$ cat config.mk
export PLATFORM = asap7
export DESIGN_NAME = fetch_unit
export DESIGN_NICKNAME = d
export VERILOG_FILES = /design/src/rtl/riscv_pkg.sv /design/src/rtl/fetch_fifo.sv /design/src/rtl/fetch_unit.sv
export SDC_FILE = /design/constraint.sdc
export NUM_CORES = 1
export LEC_CHECK = 0
export ABC_CLOCK_PERIOD_IN_PS = 1175
export BUFFER_PORTS_ARGS = -buffer_cell BUFx2_ASAP7_75t_R
export CELL_PAD_IN_SITES_DETAIL_PLACEMENT = 0
export CELL_PAD_IN_SITES_GLOBAL_PLACEMENT = 2
export CORE_ASPECT_RATIO = 0.75
export CORE_MARGIN = 1
export CORE_UTILIZATION = 43
export CORNER = TC
export CTS_BUF_LIST = BUFx16f_ASAP7_75t_R
export DETAILED_ROUTE_END_ITERATION = 10
export GPL_TIMING_DRIVEN = 0
export PLACE_DENSITY_LB_ADDON = 0.1
export SLEW_MARGIN = 40
export SYNTH_ARGS = -nofsm -noshare
export SYNTH_HDL_FRONTEND = slang
export SYNTH_SLANG_ARGS = --single-unit
$ cat constraint.sdc
# times in ps, capacitances in fF
create_clock -name clk -period 1175 [get_ports clk]
set_input_delay 58.75 -clock clk [delete_from_list [all_inputs] [get_ports clk]]
set_output_delay 58.75 -clock clk [all_outputs]
set_load 2 [all_outputs]
$ cat src/rtl/riscv_pkg.sv
// Core-wide definitions shared by the pipeline stages: widths, reset vector, fetch FSM states.
// No logic of its own; word_align drops the byte offset of a fetch address.
package riscv_pkg;
  localparam int XLEN = 32;
  localparam int ILEN = 32;
  localparam logic [XLEN-1:0] RESET_PC_DEFAULT = 32'h0000_0000;

  typedef enum logic [1:0] {
    WAIT,
    FETCH,
    FLUSH
  } fetch_state_t;

  function automatic logic [XLEN-1:0] word_align(input logic [XLEN-1:0] a);
    return {a[XLEN-1:2], 2'b00};
  endfunction
endpackage

$ cat src/rtl/fetch_fifo.sv
// Synchronous FIFO with flush and occupancy count; the head is read straight from storage, a push shows one edge later.
// A push into a full FIFO without a same-cycle pop is dropped and trips an assertion; flush wins over push and pop.
module fetch_fifo #(
  parameter int WIDTH = 32,
  parameter int DEPTH = 2
) (
  input  logic                       clk,
  input  logic                       rst,
  input  logic                       i_push,
  input  logic                       i_pop,
  input  logic                       i_flush,
  input  logic [WIDTH-1:0]           i_dat,
  output logic [WIDTH-1:0]           o_dat,
  output logic [$clog2(DEPTH+1)-1:0] o_count
);
  localparam int CW = $clog2(DEPTH + 1);
  localparam int PW = $clog2(DEPTH);

  logic [WIDTH-1:0] r_mem [DEPTH];
  logic [PW-1:0]    r_wr;
  logic [PW-1:0]    r_rd;
  logic [CW-1:0]    r_count;
  logic             w_pop;
  logic             w_push;

  assign w_pop   = i_pop && (r_count != '0);
  assign w_push  = i_push && ((r_count != CW'(DEPTH)) || w_pop);
  assign o_dat   = r_mem[r_rd];
  assign o_count = r_count;

  function automatic logic [PW-1:0] nxt(input logic [PW-1:0] p);
    return (p == PW'(DEPTH - 1)) ? '0 : p + 1'b1;
  endfunction

  always_ff @(posedge clk or posedge rst) begin
    if (rst) begin
      r_wr    <= '0;
      r_rd    <= '0;
      r_count <= '0;
      for (int i = 0; i < DEPTH; i++) r_mem[i] <= '0;
    end else if (i_flush) begin
      r_wr    <= '0;
      r_rd    <= '0;
      r_count <= '0;
    end else begin
      assert (!(i_push && !w_push));
      if (w_push) begin
        r_mem[r_wr] <= i_dat;
        r_wr        <= nxt(r_wr);
      end
      if (w_pop) r_rd <= nxt(r_rd);
      if (w_push && !w_pop) r_count <= r_count + 1'b1;
      else if (w_pop && !w_push) r_count <= r_count - 1'b1;
    end
  end
endmodule

$ cat src/rtl/fetch_unit.sv
// Instruction fetch: owns the PC, requests words from imem and buffers {pc, instr} for decode; grant in N gives instr_valid in N+2.
// Requests stop once in-flight plus buffered instructions reach DEPTH; a redirect flushes and discards stale responses.
module fetch_unit
  import riscv_pkg::*;
#(
  parameter logic [XLEN-1:0] RESET_PC = RESET_PC_DEFAULT,
  parameter int              DEPTH    = 2
) (
  input  logic            clk,
  input  logic            rst,
  output logic            imem_req,
  output logic [XLEN-1:0] imem_addr,
  input  logic            imem_gnt,
  input  logic            imem_rvalid,
  input  logic [ILEN-1:0] imem_rdata,
  input  logic            redirect,
  input  logic [XLEN-1:0] redirect_pc,
  output logic            instr_valid,
  output logic [ILEN-1:0] instr,
  output logic [XLEN-1:0] instr_pc,
  input  logic            instr_ready
);
  localparam int CW = $clog2(DEPTH + 1);
  localparam int LW = CW + 1;

  fetch_state_t r_state;
  logic [XLEN-1:0] r_pc;
  logic [CW-1:0]   r_outst;
  logic [CW-1:0]   r_discard;
  logic [CW-1:0]   w_occ;
  logic [CW-1:0]   w_pcq_cnt;
  logic [CW-1:0]   w_discard_redir;
  logic [LW-1:0]   w_level;
  logic [XLEN-1:0] w_pcq_head;
  logic [XLEN+ILEN-1:0] w_buf_dat;
  logic            w_pop;
  logic            w_gnt;
  logic            w_keep;

  assign w_pop       = instr_valid && instr_ready;
  assign w_level     = LW'(r_outst) + LW'(w_occ) - LW'(w_pop);
  assign imem_req    = (r_state == FETCH) && !redirect && (w_level < LW'(DEPTH));
  assign imem_addr   = r_pc;
  assign w_gnt       = imem_req && imem_gnt;
  assign w_keep      = imem_rvalid && (r_discard == '0);
  assign instr_valid = (w_occ != '0);
  assign {instr_pc, instr} = w_buf_dat;

  // Every granted request still lacking a response becomes a response to throw away.
  assign w_discard_redir = r_outst - CW'(w_keep)
                         + ((r_discard != '0) ? r_discard - CW'(imem_rvalid) : '0);

  fetch_fifo #(.WIDTH(XLEN + ILEN), .DEPTH(DEPTH)) u_ibuf (
    .clk     (clk),
    .rst     (rst),
    .i_push  (w_keep),
    .i_pop   (w_pop),
    .i_flush (redirect),
    .i_dat   ({w_pcq_head, imem_rdata}),
    .o_dat   (w_buf_dat),
    .o_count (w_occ)
  );

  fetch_fifo #(.WIDTH(XLEN), .DEPTH(DEPTH)) u_pcq (
    .clk     (clk),
    .rst     (rst),
    .i_push  (w_gnt),
    .i_pop   (w_keep),
    .i_flush (redirect),
    .i_dat   (r_pc),
    .o_dat   (w_pcq_head),
    .o_count (w_pcq_cnt)
  );

  always_ff @(posedge clk or posedge rst) begin
    if (rst) begin
      r_state   <= WAIT;
      r_pc      <= RESET_PC;
      r_outst   <= '0;
      r_discard <= '0;
    end else if (redirect) begin
      r_pc      <= word_align(redirect_pc);
      r_outst   <= '0;
      r_discard <= w_discard_redir;
      r_state   <= (w_discard_redir != '0) ? FLUSH : FETCH;
    end else begin
      assert (w_pcq_cnt == r_outst);
      if (w_gnt) r_pc <= r_pc + XLEN'(4);
      if (w_gnt && !w_keep) r_outst <= r_outst + 1'b1;
      else if (!w_gnt && w_keep) r_outst <= r_outst - 1'b1;
      if (imem_rvalid && (r_discard != '0)) r_discard <= r_discard - 1'b1;
      case (r_state)
        WAIT:    r_state <= FETCH;
        FLUSH:   if (r_discard == CW'(imem_rvalid)) r_state <= FETCH;
        default: r_state <= r_state;
      endcase
    end
  end
endmodule

==> impl_results.html, run 1 <==
<table>
<tr><th>Metric</th><th>Value</th></tr>
<tr><th colspan="2">Critical path</th></tr>
<tr><td>Worst path most repeated cell</td><td>BUFx2_ASAP7_75t_R</td></tr>
<tr><td>Kind of capture point of the worst setup path</td><td>primary output</td></tr>
<tr><td>Required time of the worst setup path</td><td>1116 ps</td></tr>
<tr><td>Worst Path Buf+Inv</td><td>4</td></tr>
<tr><td>Setup crit start kind</td><td>flop</td></tr>
<tr><td>Cell chain of the critical path</td><td>BUFx2 &gt; BUFx2 &gt; BUFx2 &gt; OA21x2 &gt; BUFx2</td></tr>
<tr><td>Crit path DAT</td><td>311 ps</td></tr>
<tr><td>Crit-path max cell delay</td><td>roughly 54 ps</td></tr>
<tr><td>Cell with the biggest individual delay on the critical path</td><td>DFFASRHQNx1_ASAP7_75t_R</td></tr>
<tr><td>Largest driver fanout on the critical path</td><td>10</td></tr>
<tr><td>Worst Setup Path Type</td><td>flop to primary output</td></tr>
<tr><td>Kind of cell adding the most delay to the critical path</td><td>buffers and inverters</td></tr>
<tr><th colspan="2">Placement</th></tr>
<tr><td>Number of port buffers</td><td>around 160</td></tr>
<tr><td>Gpl congestion</td><td>around 0.55</td></tr>
<tr><td>HPWL after detailed placement</td><td>between 3000 and 4000 um</td></tr>
<tr><td>Total cell area at the placement stage</td><td>203 um^2</td></tr>
<tr><th colspan="2">Logic synthesis</th></tr>
<tr><td>Share of async-settable or async-resettable flops after synthesis</td><td>1.00</td></tr>
<tr><td>Dominant register cell in the synthesized netlist</td><td>DFFASRHQNx1_ASAP7_75t_R</td></tr>
<tr><td>Syn Area/Cell</td><td>around 0.14 um^2</td></tr>
<tr><td>Synth warnings</td><td>1</td></tr>
<tr><td>Post-synth cell types</td><td>35</td></tr>
<tr><td>Cell area after synthesis</td><td>175 um^2</td></tr>
<tr><td>Number of synthesized register bits</td><td>228</td></tr>
<tr><td>Cell count after synthesis</td><td>1,244</td></tr>
<tr><td>Sequential share of the synthesized area</td><td>0.493</td></tr>
<tr><th colspan="2">Clocking</th></tr>
<tr><td>Source-to-sink clock delay at the later pin of the worst-skew pair</td><td>69 ps</td></tr>
<tr><td>Hold bufs inserted after CTS</td><td>1</td></tr>
<tr><td>Maximum number of buffers from clock root to sink</td><td>3</td></tr>
<tr><td>Clk sinks</td><td>between 200 and 250</td></tr>
<tr><td>Maximum level of the CTS H-tree</td><td>1</td></tr>
<tr><td>Post-CTS setup repair buffer count</td><td>0</td></tr>
<tr><td>Count of instances resized after the clock tree is built</td><td>0</td></tr>
<tr><td>TritonCTS Buffers</td><td>15</td></tr>
<tr><td>TritonCTS clock tree</td><td>done</td></tr>
<tr><td>Cell chosen for the clock root</td><td>BUFx16f_ASAP7_75t_R</td></tr>
<tr><td>Post-CTS clock slew at the launch and capture registers of the worst setup and hold paths</td><td>17 ps</td></tr>
<tr><th colspan="2">Timing</th></tr>
<tr><td>Slew margin rel.</td><td>0.703</td></tr>
<tr><td>Final period demand of the worst path</td><td>approximately 370 ps</td></tr>
<tr><td>Highest achievable clock rate</td><td>2700 MHz</td></tr>
<tr><td>Final setup fails</td><td>0</td></tr>
<tr><td>Number of max-slew violations in the final report</td><td>0</td></tr>
<tr><td>Max Clock Skew</td><td>approximately 6.7 ps</td></tr>
<tr><td>Final setup TNS</td><td>0 ps</td></tr>
<tr><td>Actual slew at the worst max-slew pin</td><td>95.2 ps</td></tr>
<tr><td>Final cycle utilization of the critical path</td><td>0.315</td></tr>
<tr><td>Endpoints failing hold</td><td>0</td></tr>
<tr><td>Setup repair after global routing missed its margin</td><td>no</td></tr>
<tr><th colspan="2">Power and ir drop</th></tr>
<tr><td>Maximum ir drop on the vdd rail</td><td>1.33 mV</td></tr>
<tr><td>Leakage power</td><td>0.154 uW</td></tr>
<tr><td>Power Density</td><td>roughly 4900 nW/um^2</td></tr>
<tr><td>Sequential share of power</td><td>0.399</td></tr>
<tr><td>Share of total power in the clock network</td><td>0.170</td></tr>
<tr><td>Switching Share</td><td>0.336</td></tr>
<tr><td>Net switching component of the power</td><td>347 uW</td></tr>
<tr><td>Internal Dissipation</td><td>685 uW</td></tr>
<tr><td>Part of the power in combinational logic</td><td>0.431</td></tr>
<tr><td>Power Total</td><td>~1000 uW</td></tr>
<tr><th colspan="2">Min path</th></tr>
<tr><td>Class of the worst hold path</td><td>input port to async pin</td></tr>
<tr><th colspan="2">Die</th></tr>
<tr><td>Die span in x</td><td>25.3 um</td></tr>
<tr><td>Die height</td><td>between 15 and 20 um</td></tr>
<tr><td>Initial Util</td><td>0.436</td></tr>
<tr><td>Area of the die</td><td>494 um^2</td></tr>
<tr><td>Area of the core</td><td>402 um^2</td></tr>
<tr><td>Site row count</td><td>64</td></tr>
<tr><td>Number of primary I/O pins</td><td>168</td></tr>
<tr><th colspan="2">Route</th></tr>
<tr><td>Via count of the routed design</td><td>12,800</td></tr>
<tr><td>Average via count per standard cell</td><td>7.13</td></tr>
<tr><td>Initial detailed-routing violation count</td><td>275</td></tr>
<tr><td>Routed Wire Length</td><td>~4200 um</td></tr>
<tr><td>Total DRC errors in the routed layout</td><td>0</td></tr>
<tr><td>Number of iterations in the first detailed-routing pass</td><td>4</td></tr>
<tr><td>Routed wire per std cell</td><td>between 2 and 2.5 um</td></tr>
<tr><td>Antenna Violating Nets Remaining</td><td>0</td></tr>
<tr><th colspan="2">Cells and area</th></tr>
<tr><td>Share of cells above drive strength 1</td><td>0.389</td></tr>
<tr><td>Commonest non-fill, non-tap cell in the layout</td><td>OA21x2_ASAP7_75t_R</td></tr>
<tr><td>NumNets Final</td><td>1,728</td></tr>
<tr><td>Fillers</td><td>2,260</td></tr>
<tr><td>Antenna diode count</td><td>0</td></tr>
<tr><td>Leading cell types in the layout, fill and taps excluded</td><td>OA21x2_ASAP7_75t_R, BUFx2_ASAP7_75t_R, DFFASRHQNx1_ASAP7_75t_R, TIEHIx1_ASAP7_75t_R, NAND2x1_ASAP7_75t_R</td></tr>
<tr><td>Post-route standard cell area excluding fillers</td><td>209 um^2</td></tr>
<tr><td>Sequential cell area in the final layout</td><td>~86 um^2</td></tr>
<tr><td>Area growth, synth to finish</td><td>19.0%</td></tr>
<tr><td>Multi-input logic area</td><td>76.0 um^2</td></tr>
<tr><th colspan="2">Global routing</th></tr>
<tr><td>Global-route usage over all layers</td><td>0.102</td></tr>
<tr><td>Wire length of the first global-routing pass</td><td>about 6400 um</td></tr>
<tr><td>Number of global-route vias before repair</td><td>11,600</td></tr>
<tr><td>Total overflow reported by the global router</td><td>0</td></tr>
<tr><td>Pin count of the biggest net entering global routing</td><td>35</td></tr>
<tr><th colspan="2">Job</th></tr>
<tr><td>Max-cap violation count</td><td>0</td></tr>
<tr><th colspan="2">Run status</th></tr>
<tr><td>Run status</td><td>completed</td></tr>
</table>
==> power groups by stage <==
stage	Sequential (uW)	Clock (uW)	Combinational, uW
final	412	176	445
after global placement	421	0	441
after global routing	418	184	469
after floorplan	415	0	357
after CTS	413	177	448
after detailed placement	418	0	446
==> path summary, 6_finish.rpt <==
path | start | to | slack, ps | depth (start not counted)
worst max-delay path | u_ibuf.r_rd | instr[29] | 805 | 5
worst min-delay path | rst | u_pcq.r_mem[27] | 13 | 3
worst max register to register | r_outst[1] | u_pcq.r_mem[58] | 816 | 7
worst min register to register | u_ibuf.r_mem[53] | u_ibuf.r_mem[53] | 69 | 2
max in group asynchronous | rst | u_ibuf.r_mem[26] | 1004 | 6
min in group clk | imem_rdata[8] | u_ibuf.r_mem[72] | 14 | 2
==> cell usage after synthesis, types with 2 or more instances <==
library cell	count	area share
AND4x1_ASAP7_75t_R	7	0.0041
OAI21x1_ASAP7_75t_R	2	0.0013
NOR3x1_ASAP7_75t_R	3	0.0027
OA211x2_ASAP7_75t_R	3	0.0020
AO21x1_ASAP7_75t_R	79	0.039
OA21x2_ASAP7_75t_R	255	0.15
NOR2x1_ASAP7_75t_R	11	0.0055
AO32x1_ASAP7_75t_R	13	0.0086
AO22x1_ASAP7_75t_R	3	0.0022
BUFx2_ASAP7_75t_R	74	0.031
XNOR2x2_ASAP7_75t_R	10	0.0091
OR4x1_ASAP7_75t_R	15	0.0087
AO221x1_ASAP7_75t_R	5	0.0042
XNOR2x1_ASAP7_75t_R	7	0.0070
DFFASRHQNx1_ASAP7_75t_R	228	0.49
OR2x2_ASAP7_75t_R	41	0.020
XOR2x2_ASAP7_75t_R	2	0.0018
INVx1_ASAP7_75t_R	139	0.035
OR3x1_ASAP7_75t_R	24	0.012
NAND2x1_ASAP7_75t_R	222	0.11
AND2x2_ASAP7_75t_R	51	0.025
BUFx3_ASAP7_75t_R	16	0.0080
OR5x1_ASAP7_75t_R	7	0.0047
AND3x1_ASAP7_75t_R	12	0.0060
AOI21x1_ASAP7_75t_R	4	0.0027
AND5x1_ASAP7_75t_R	2	0.0013
==> worst min-delay path, stage by stage <==
cell and delay [ps]:
BUFx2_ASAP7_75t_R 15, BUFx2_ASAP7_75t_R 20, INVx4_ASAP7_75t_R 16
==> cells by family after synthesis <==
kind of cell,count (synthesis),share of synthesized area
simple gates,397,0.203
xor+xnor,19,0.0179
buf+inv,230,0.0737
other cells,2,0.000499
flops,228,0.493
compound gates,368,0.212
==> flip-flops by register name, indices dropped and copies added (netlist names), 2 cells and up <==
| name | cells |
|---|---|
| imem_addr | 30 |
| r_discard | 2 |
| r_outst | 2 |
| r_state | 2 |
| u_ibuf.o_count | 2 |
| u_ibuf.r_mem | 124 |
| u_pcq.o_count | 2 |
| u_pcq.r_mem | 60 |
==> routing by layer <==
| layer | routed length [um] | track usage | vias up |
|---|---|---|---|
| M7 | 0 | 0 | - |
| M6 | 0 | 0 | 0 |
| M5 | 142 | 0.0206 | 0 |
| M4 | 368 | 0.0216 | 146 |
| M3 | 1950 | 0.195 | 712 |
| M2 | 1750 | 0.263 | 7300 |
| M1 | - | - | 4621 |
==> metrics by stage <==
step / worst slack (ps) / std cells / utilization / hold slack, ps
floorplan: 489 / 1474 / - / 67.8
global placement: 264 / 1761 / 0.499 / 69.5
detailed placement: 824 / 1768 / 0.505 / 69.2
CTS: 799 / 1793 / 0.519 / 8.59
global route: 791 / 1793 / 0.519 / 8.62
finish: 805 / 1793 / 0.519 / 12.6
==> area by class of cell <==
class	instances	share of cell area
clock buffer	15	0.0230
buffer	90	0.0325
tie	232	0.0486
sequential	228	0.414
clock inverter	9	0.00377
inverter	140	0.0296
timing repair buffer	167	0.0666
multi-input combinational	784	0.364
tap	128	0.0179
Power figures use the tool's default switching activity.
==> inputs of run 2 (changes only) <==
--- a/config.mk
+++ b/config.mk
@@ -5,13 +5,13 @@
 export SDC_FILE = /design/constraint.sdc
 export NUM_CORES = 1
 export LEC_CHECK = 0
-export ABC_CLOCK_PERIOD_IN_PS = 1175
+export ABC_CLOCK_PERIOD_IN_PS = 380
 export BUFFER_PORTS_ARGS = -buffer_cell BUFx2_ASAP7_75t_R
 export CELL_PAD_IN_SITES_DETAIL_PLACEMENT = 0
 export CELL_PAD_IN_SITES_GLOBAL_PLACEMENT = 2
 export CORE_ASPECT_RATIO = 0.75
 export CORE_MARGIN = 1
-export CORE_UTILIZATION = 43
+export CORE_UTILIZATION = 40
 export CORNER = TC
 export CTS_BUF_LIST = BUFx16f_ASAP7_75t_R
 export DETAILED_ROUTE_END_ITERATION = 10
==> constraint.sdc (replaced) <==
# times in ps, capacitances in fF
create_clock -name clk -period 380 [get_ports clk]
set_input_delay 19 -clock clk [delete_from_list [all_inputs] [get_ports clk]]
set_output_delay 19 -clock clk [all_outputs]
set_load 2 [all_outputs]
==> run 2 against run 1 <==
  * Power rose to 3.1 times the previous value
  * Utilization fell by 1.4 points
  * Clock-buffer cell count did not move
  * Register-to-register slack got worse by 800 ps
  * Largest power group unchanged
  * Routed wire length rose by 3.5%
  * Worst hold slack got worse by 9.8 ps
  * Clock skew rose by 1.6 ps
  * Worst setup slack got worse by 790 ps
  * Sequential power rose to 3.1 times the previous value
  * Global-route usage fell by 0.22 points
  * Largest cell class unchanged
  * Combinational power rose to 3.1 times the previous value
==> impl_results.html, run 2 (same netlist as run 1, synthesis figures left out) <==
<table>
<tr><th>Metric</th><th>Value</th></tr>
<tr><th colspan="2">Run status</th></tr>
<tr><td>Run status</td><td>completed</td></tr>
<tr><th colspan="2">Power and ir drop</th></tr>
<tr><td>Power Density</td><td>14,800 nW/um^2 (+200%)</td></tr>
<tr><td>Maximum ir drop on the vdd rail</td><td>4.02 mV (+200%)</td></tr>
<tr><td>Leakage power</td><td>0.162 uW (+5.2%)</td></tr>
<tr><td>Power Total</td><td>3230 uW (+210%)</td></tr>
<tr><th colspan="2">Die</th></tr>
<tr><td>Die height</td><td>20.1 um (+3.3%)</td></tr>
<tr><td>Area of the core</td><td>430 um^2 (+7.0%)</td></tr>
<tr><td>Die span in x</td><td>26.2 um (+3.4%)</td></tr>
<tr><td>Site row count</td><td>66 (+3.1%)</td></tr>
<tr><td>Initial Util</td><td>0.408 (-0.0284)</td></tr>
<tr><td>Area of the die</td><td>527 um^2 (+6.8%)</td></tr>
<tr><td>Number of primary I/O pins</td><td>168 (unchanged)</td></tr>
<tr><th colspan="2">Route</th></tr>
<tr><td>Routed wire per std cell</td><td>2.27 um (-3.2%)</td></tr>
<tr><td>Routed Wire Length</td><td>4350 um (+3.5%)</td></tr>
<tr><td>Total DRC errors in the routed layout</td><td>0 (unchanged)</td></tr>
<tr><td>Average via count per standard cell</td><td>6.88 (-3.5%)</td></tr>
<tr><td>Antenna Violating Nets Remaining</td><td>0 (unchanged)</td></tr>
<tr><td>Initial detailed-routing violation count</td><td>290 (+5.5%)</td></tr>
<tr><td>Via count of the routed design</td><td>13,200 (+3.2%)</td></tr>
<tr><td>Number of iterations in the first detailed-routing pass</td><td>4 (unchanged)</td></tr>
<tr><th colspan="2">Critical path</th></tr>
<tr><td>Setup crit start kind</td><td>flop</td></tr>
<tr><td>Cell with the biggest individual delay on the critical path</td><td>DFFASRHQNx1_ASAP7_75t_R</td></tr>
<tr><td>Required time of the worst setup path</td><td>430 ps (-686 ps)</td></tr>
<tr><td>Largest driver fanout on the critical path</td><td>10 (unchanged)</td></tr>
<tr><td>Worst Setup Path Type</td><td>flop to flop</td></tr>
<tr><td>Worst Path Buf+Inv</td><td>3 (-1)</td></tr>
<tr><td>Cell chain of the critical path</td><td>INVx2 &gt; OR5x1 &gt; OR4x1 &gt; BUFx2 &gt; BUFx3 &gt; NAND2x1 &gt; OA21x2</td></tr>
<tr><td>Kind of capture point of the worst setup path</td><td>flop</td></tr>
<tr><td>Crit-path max cell delay</td><td>86 ps (+32 ps)</td></tr>
<tr><td>Kind of cell adding the most delay to the critical path</td><td>simple AND/OR/NAND/NOR gates</td></tr>
<tr><td>Crit path DAT</td><td>411 ps (+100 ps)</td></tr>
<tr><th colspan="2">Job</th></tr>
<tr><td>Max-cap violation count</td><td>0 (unchanged)</td></tr>
<tr><th colspan="2">Timing</th></tr>
<tr><td>Final worst slack</td><td>18.9 ps (-786 ps)</td></tr>
<tr><td>Final setup fails</td><td>0 (unchanged)</td></tr>
<tr><td>Endpoints failing hold</td><td>0 (unchanged)</td></tr>
<tr><td>Final setup TNS</td><td>0 ps (unchanged)</td></tr>
<tr><td>Max Clock Skew</td><td>8.32 ps (+1.57 ps)</td></tr>
<tr><td>Setup repair after global routing missed its margin</td><td>no</td></tr>
<tr><td>Final cycle utilization of the critical path</td><td>0.950</td></tr>
<tr><td>Slew margin rel.</td><td>0.650 (-0.0521)</td></tr>
<tr><td>Actual slew at the worst max-slew pin</td><td>112 ps (+16.7 ps)</td></tr>
<tr><td>Highest achievable clock rate</td><td>2770 MHz</td></tr>
<tr><td>Final period demand of the worst path</td><td>361 ps</td></tr>
<tr><td>Worst hold margin</td><td>2.88 ps (-9.76 ps)</td></tr>
<tr><td>Number of max-slew violations in the final report</td><td>0 (unchanged)</td></tr>
<tr><th colspan="2">Cells and area</th></tr>
<tr><td>Register with the highest flop count</td><td>u_ibuf.r_mem</td></tr>
<tr><td>Antenna diode count</td><td>0 (unchanged)</td></tr>
<tr><td>Area growth, synth to finish</td><td>23.9%</td></tr>
<tr><td>Commonest non-fill, non-tap cell in the layout</td><td>BUFx2_ASAP7_75t_R</td></tr>
<tr><td>Max reg flops</td><td>124 (unchanged)</td></tr>
<tr><td>Share of cells above drive strength 1</td><td>0.430 (+0.0413)</td></tr>
<tr><td>Count of non-filler cells in the finished layout</td><td>1,916 (+6.9%)</td></tr>
<tr><td>Leading cell types in the layout, fill and taps excluded</td><td>BUFx2_ASAP7_75t_R, OA21x2_ASAP7_75t_R, DFFASRHQNx1_ASAP7_75t_R, TIEHIx1_ASAP7_75t_R, NAND2x1_ASAP7_75t_R</td></tr>
<tr><td>NumNets Final</td><td>1,846 (+6.8%)</td></tr>
<tr><td>Fillers</td><td>2,474 (+9.5%)</td></tr>
<tr><th colspan="2">Clocking</th></tr>
<tr><td>Clk sinks</td><td>228 (unchanged)</td></tr>
<tr><td>TritonCTS Buffers</td><td>15 (unchanged)</td></tr>
<tr><td>Maximum level of the CTS H-tree</td><td>1 (unchanged)</td></tr>
<tr><td>TritonCTS clock tree</td><td>done</td></tr>
<tr><td>Count of instances resized after the clock tree is built</td><td>0 (unchanged)</td></tr>
<tr><td>Post-CTS setup repair buffer count</td><td>0 (unchanged)</td></tr>
<tr><td>Post-CTS clock slew at the launch and capture registers of the worst setup and hold paths</td><td>20 ps (+3 ps)</td></tr>
<tr><td>Source-to-sink clock delay at the later pin of the worst-skew pair</td><td>70 ps (about the same)</td></tr>
<tr><td>Maximum number of buffers from clock root to sink</td><td>3 (unchanged)</td></tr>
<tr><td>Cell chosen for the clock root</td><td>BUFx16f_ASAP7_75t_R</td></tr>
<tr><th colspan="2">Global routing</th></tr>
<tr><td>Number of global-route vias before repair</td><td>12,300 (+6.0%)</td></tr>
<tr><td>Pin count of the biggest net entering global routing</td><td>67 (+91%)</td></tr>
<tr><td>Total overflow reported by the global router</td><td>0 (unchanged)</td></tr>
<tr><td>Wire length of the first global-routing pass</td><td>6670 um (+4.0%)</td></tr>
<tr><td>Global-route usage over all layers</td><td>0.0994 (-0.00217)</td></tr>
<tr><th colspan="2">Placement</th></tr>
<tr><td>HPWL after detailed placement</td><td>3110 um (+0.47%)</td></tr>
<tr><td>Dpl ws</td><td>29.7 ps (-795 ps)</td></tr>
<tr><td>Cells after DPL</td><td>1,769 (+0.057%)</td></tr>
<tr><td>Gpl congestion</td><td>0.562 (+2.0%)</td></tr>
<tr><td>Number of port buffers</td><td>159 (unchanged)</td></tr>
<tr><th colspan="2">Min path</th></tr>
<tr><td>Class of the worst hold path</td><td>input port to flop</td></tr>
</table>
[run 2: changes by cell type in the layout (fill, tap and decap cells not counted), sizes merged]
| cell | change |
|---|---|
| INV | +2 |
| BUF | +118 |
| CKINVDC | -1 |
[run 2: metrics by stage]
step / instance area, um^2 / util
global route: 217 / 0.505
finish: 217 / 0.505
detailed placement: 203 / 0.471
floorplan: 186 / -
global placement: 201 / 0.467
CTS: 217 / 0.505
[run 2: cell type report]
class / instances / area (um^2) / share of cell area
Timing Repair Buffer: 285 / 22.2 / 0.102
Clock inverter: 10 / 0.802 / 0.00369
Tap cell: 132 / 3.85 / 0.0177
Clock buffer: 15 / 4.81 / 0.0221
Inverter: 140 / 6.24 / 0.0287
Buffer: 90 / 6.79 / 0.0313
Tie cell: 232 / 10.1 / 0.0467
Sequential cell: 228 / 86.4 / 0.398
Multi-Input combinational cell: 784 / 76.0 / 0.350
[run 2: routing by layer]
| metal | GRT usage | vias to the layer above | wire length, um |
|---|---|---|---|
| M5 | 0.0201 | 0 | 152 |
| M6 | 0 | 0 | 0 |
| M4 | 0.0223 | 150 | 364 |
| M7 | 0 | - | 0 |
| M2 | 0.252 | 7506 | 1800 |
| M3 | 0.194 | 672 | 2030 |
| M1 | - | 4855 | - |
[run 2: path summary, 6_finish.rpt]
kind	startpoint	endpoint	slack, ps	cells after the start
setup / recovery	r_outst[1]	u_pcq.r_mem[62]	19	7
hold / removal	redirect_pc[22]	imem_addr[22]	3	4
setup reg to reg	r_outst[1]	u_pcq.r_mem[62]	19	7
hold reg to reg	u_ibuf.r_mem[40]	u_ibuf.r_mem[40]	69	2
max in group asynchronous	rst	u_ibuf.r_mem[44]	247	6
min in group asynchronous	rst	u_ibuf.r_mem[66]	11	5
[run 2: what timing repair did]
item,CTS,global route
endpoints found under the hold margin,213,1
endpoints found under the setup margin,0,0
hold buffers,121,1
[run 2: worst register-to-register path: stages, from the launching register on]
cell and delay, ps:
DFFASRHQNx1_ASAP7_75t_R 86, INVx2_ASAP7_75t_R 29, OR5x1_ASAP7_75t_R 70, OR4x1_ASAP7_75t_R 47, BUFx2_ASAP7_75t_R 28, BUFx3_ASAP7_75t_R 36, NAND2x1_ASAP7_75t_R 22, OA21x2_ASAP7_75t_R 23
[run 2: power breakdown]
group	switching, uW	internal, uW
clock network	271	285
logic	636	760
registers	183	1090
==> inputs of run 3 (changes only) <==
--- a/config.mk
+++ b/config.mk
@@ -7,11 +7,9 @@
 export LEC_CHECK = 0
 export ABC_CLOCK_PERIOD_IN_PS = 380
 export BUFFER_PORTS_ARGS = -buffer_cell BUFx2_ASAP7_75t_R
-export CELL_PAD_IN_SITES_DETAIL_PLACEMENT = 0
-export CELL_PAD_IN_SITES_GLOBAL_PLACEMENT = 2
 export CORE_ASPECT_RATIO = 0.75
 export CORE_MARGIN = 1
-export CORE_UTILIZATION = 40
+export CORE_UTILIZATION = 56
 export CORNER = TC
 export CTS_BUF_LIST = BUFx16f_ASAP7_75t_R
 export DETAILED_ROUTE_END_ITERATION = 10
==> run 3 against run 2 <==
  * Global-route usage up 2.6 points
  * Die area down 26%
  * Largest cell class unchanged
  * Flip-flop and latch count unchanged
  * Critical endpoint is now u_pcq.r_mem[41]
==> impl_results.html, run 3 (same netlist as run 1, synthesis figures left out) <==
<table>
<tr><th>Metric</th><th>Value</th></tr>
<tr><th colspan="2">Route</th></tr>
<tr><td>Average via count per standard cell</td><td>7.02 (+2.1%)</td></tr>
<tr><td>Antenna Violating Nets Remaining</td><td>0 (unchanged)</td></tr>
<tr><td>Routed Wire Length</td><td>4050 um (-6.9%)</td></tr>
<tr><td>Number of iterations in the first detailed-routing pass</td><td>4 (unchanged)</td></tr>
<tr><td>Initial detailed-routing violation count</td><td>329 (+13%)</td></tr>
<tr><td>Via count of the routed design</td><td>13,200 (+0.29%)</td></tr>
<tr><td>Total DRC errors in the routed layout</td><td>0 (unchanged)</td></tr>
<tr><td>Routed wire per std cell</td><td>2.15 um (-5.2%)</td></tr>
<tr><th colspan="2">Clocking</th></tr>
<tr><td>Maximum level of the CTS H-tree</td><td>1 (unchanged)</td></tr>
<tr><td>Maximum number of buffers from clock root to sink</td><td>3 (unchanged)</td></tr>
<tr><td>Source-to-sink clock delay at the later pin of the worst-skew pair</td><td>69 ps (about the same)</td></tr>
<tr><td>Clk sinks</td><td>228 (unchanged)</td></tr>
<tr><td>Cell chosen for the clock root</td><td>BUFx16f_ASAP7_75t_R</td></tr>
<tr><td>TritonCTS clock tree</td><td>done</td></tr>
<tr><td>TritonCTS Buffers</td><td>14 (-1)</td></tr>
<tr><td>Post-CTS clock slew at the launch and capture registers of the worst setup and hold paths</td><td>18 ps (-2 ps)</td></tr>
<tr><th colspan="2">Timing</th></tr>
<tr><td>Final cycle utilization of the critical path</td><td>0.952 (+0.00158)</td></tr>
<tr><td>Endpoints failing hold</td><td>0 (unchanged)</td></tr>
<tr><td>Number of max-slew violations in the final report</td><td>0 (unchanged)</td></tr>
<tr><td>Slew margin rel.</td><td>0.503 (-0.148)</td></tr>
<tr><td>Final period demand of the worst path</td><td>362 ps (+0.601 ps)</td></tr>
<tr><td>Final setup fails</td><td>0 (unchanged)</td></tr>
<tr><td>Actual slew at the worst max-slew pin</td><td>159 ps (+47.3 ps)</td></tr>
<tr><td>Highest achievable clock rate</td><td>2760 MHz (-0.17%)</td></tr>
<tr><td>Final setup TNS</td><td>0 ps (unchanged)</td></tr>
<tr><td>Max Clock Skew</td><td>6.94 ps (-1.38 ps)</td></tr>
<tr><td>Final worst slack</td><td>18.3 ps (-0.601 ps)</td></tr>
<tr><td>Setup repair after global routing missed its margin</td><td>no</td></tr>
<tr><th colspan="2">Critical path</th></tr>
<tr><td>Crit-path max cell delay</td><td>86 ps (about the same)</td></tr>
<tr><td>Required time of the worst setup path</td><td>427 ps (-4 ps)</td></tr>
<tr><td>Largest driver fanout on the critical path</td><td>10 (unchanged)</td></tr>
<tr><td>Cell chain of the critical path</td><td>INVx2 &gt; OR5x1 &gt; OR4x1 &gt; BUFx2 &gt; BUFx3 &gt; NAND2x1 &gt; OA21x2</td></tr>
<tr><td>Crit path DAT</td><td>408 ps (-3 ps)</td></tr>
<tr><td>Kind of cell adding the most delay to the critical path</td><td>simple AND/OR/NAND/NOR gates</td></tr>
<tr><td>Setup crit start kind</td><td>flop</td></tr>
<tr><td>Cell with the biggest individual delay on the critical path</td><td>DFFASRHQNx1_ASAP7_75t_R</td></tr>
<tr><td>Worst Setup Path Type</td><td>flop to flop</td></tr>
<tr><td>Worst Path Buf+Inv</td><td>3 (unchanged)</td></tr>
<tr><td>Kind of capture point of the worst setup path</td><td>flop</td></tr>
<tr><th colspan="2">Cells and area</th></tr>
<tr><td>Count of non-filler cells in the finished layout</td><td>1,882 (-1.8%)</td></tr>
<tr><td>Register with the highest flop count</td><td>u_ibuf.r_mem</td></tr>
<tr><td>NumNets Final</td><td>1,832 (-0.76%)</td></tr>
<tr><td>Antenna diode count</td><td>0 (unchanged)</td></tr>
<tr><td>Max reg flops</td><td>124 (unchanged)</td></tr>
<tr><td>Leading cell types in the layout, fill and taps excluded</td><td>BUFx2_ASAP7_75t_R, OA21x2_ASAP7_75t_R, DFFASRHQNx1_ASAP7_75t_R, TIEHIx1_ASAP7_75t_R, NAND2x1_ASAP7_75t_R</td></tr>
<tr><td>Share of cells above drive strength 1</td><td>0.424 (-0.00620)</td></tr>
<tr><td>Commonest non-fill, non-tap cell in the layout</td><td>BUFx2_ASAP7_75t_R</td></tr>
<tr><td>Post-route standard cell area excluding fillers</td><td>215 um^2 (-0.89%)</td></tr>
<tr><td>Area growth, synth to finish</td><td>22.8%</td></tr>
<tr><th colspan="2">Die</th></tr>
<tr><td>Die height</td><td>17.3 um (-14%)</td></tr>
<tr><td>Number of primary I/O pins</td><td>168 (unchanged)</td></tr>
<tr><td>Area of the core</td><td>309 um^2 (-28%)</td></tr>
<tr><td>Initial Util</td><td>0.569 (+0.161)</td></tr>
<tr><td>Site row count</td><td>56 (-15%)</td></tr>
<tr><td>Area of the die</td><td>389 um^2 (-26%)</td></tr>
<tr><td>Die span in x</td><td>22.4 um (-14%)</td></tr>
<tr><th colspan="2">Power and ir drop</th></tr>
<tr><td>Maximum ir drop on the vdd rail</td><td>5.94 mV (+48%)</td></tr>
<tr><td>Internal Dissipation</td><td>2130 uW (-0.36%)</td></tr>
<tr><td>Power Density</td><td>14,900 nW/um^2 (+0.23%)</td></tr>
<tr><td>Sequential share of power</td><td>0.399 (+0.004)</td></tr>
<tr><td>Part of the power in combinational logic</td><td>0.435 (+0.002)</td></tr>
<tr><td>Share of total power in the clock network</td><td>0.167 (-0.005)</td></tr>
<tr><td>Leakage power</td><td>0.160 uW (-1.2%)</td></tr>
<tr><td>Switching Share</td><td>0.336 (-0.00201)</td></tr>
<tr><td>Power Total</td><td>3200 uW (-0.66%)</td></tr>
<tr><td>Net switching component of the power</td><td>1080 uW (-1.3%)</td></tr>
<tr><th colspan="2">Job</th></tr>
<tr><td>Max-cap violation count</td><td>0 (unchanged)</td></tr>
<tr><th colspan="2">Placement</th></tr>
<tr><td>Total cell area at the placement stage</td><td>202 um^2 (-0.50%)</td></tr>
<tr><td>Gpl congestion</td><td>0.580 (+3.1%)</td></tr>
<tr><td>HPWL after detailed placement</td><td>2880 um (-7.6%)</td></tr>
<tr><td>Dpl ws</td><td>27.7 ps (-2.06 ps)</td></tr>
<tr><td>Cells after DPL</td><td>1,748 (-1.2%)</td></tr>
<tr><td>Number of port buffers</td><td>159 (unchanged)</td></tr>
<tr><th colspan="2">Global routing</th></tr>
<tr><td>Global-route usage over all layers</td><td>0.125 (+0.0256)</td></tr>
<tr><td>Number of global-route vias before repair</td><td>12,100 (-2.1%)</td></tr>
<tr><td>Total overflow reported by the global router</td><td>0 (unchanged)</td></tr>
<tr><td>Wire length of the first global-routing pass</td><td>6320 um (-5.3%)</td></tr>
<tr><td>Pin count of the biggest net entering global routing</td><td>68 (+1.5%)</td></tr>
<tr><th colspan="2">Run status</th></tr>
<tr><td>Run status</td><td>completed</td></tr>
<tr><th colspan="2">Min path</th></tr>
<tr><td>Class of the worst hold path</td><td>input port to flop</td></tr>
</table>
==> run 3: worst paths after layout <==
| path | start | end | slack (ps) | depth (start not counted) |
|---|---|---|---|---|
| min in group asynchronous | rst | u_ibuf.r_mem[74] | 5 | 5 |
| min reg2reg | u_ibuf.r_mem[58] | u_ibuf.r_mem[58] | 69 | 2 |
| max reg2reg | r_outst[1] | u_pcq.r_mem[41] | 18 | 7 |
| min | redirect_pc[3] | imem_addr[3] | 2 | 4 |
| max in group asynchronous | rst | u_ibuf.r_mem[24] | 223 | 7 |
| max | r_outst[1] | u_pcq.r_mem[41] | 18 | 7 |
==> run 3: cell type report <==
class,instances,area [um^2]
fillers,1712,93.3
repair buffers,272,20.9
inverters,140,6.24
multi-input cells,784,76.0
plain buffers,90,6.79
clock buffers,15,4.81
clock inverters,9,0.758
flip-flops and latches,228,86.4
well taps,112,3.27
tie cells,232,10.1
==> run 3: tightest hold or removal path, stage by stage <==
cell	delay [ps]
BUFx2_ASAP7_75t_R	15
BUFx2_ASAP7_75t_R	17
AND2x2_ASAP7_75t_R	18
AO21x1_ASAP7_75t_R	17
==> run 3: stage by stage <==
stage | utilization | hold WS, ps
6_report | 0.698 | 2.02
5_1_grt | 0.698 | 0.172
4_1_cts | 0.698 | 0.0933
3_5_place_dp | 0.654 | 40.0
3_3_place_gp | 0.649 | 47.4
2_1_floorplan | - | 29.7
==> run 3: timing repair <==
item                                   4_1_cts  5_1_grt
endpoints found under the hold margin      140        1
gates resized for setup                      0        0
setup buffers                                0        0
hold buffers                               109        1
==> run 3: routing by layer <==
| metal | wire (um) | track usage |
|---|---|---|
| M7 | 0 | 0 |
| M6 | 0 | 0 |
| M5 | 99 | 0.0190 |
| M4 | 502 | 0.0233 |
| M3 | 1960 | 0.249 |
| M2 | 1490 | 0.324 |
==> run 3: power by group through the flow <==
stage | Clock (uW) | Sequential [uW] | Combinational [uW]
3_3_place_gp | 0 | 1290 | 1350
5_1_grt | 559 | 1290 | 1460
2_1_floorplan | 0 | 1280 | 1100
3_5_place_dp | 0 | 1290 | 1370
6_report | 535 | 1280 | 1390
4_1_cts | 538 | 1280 | 1390
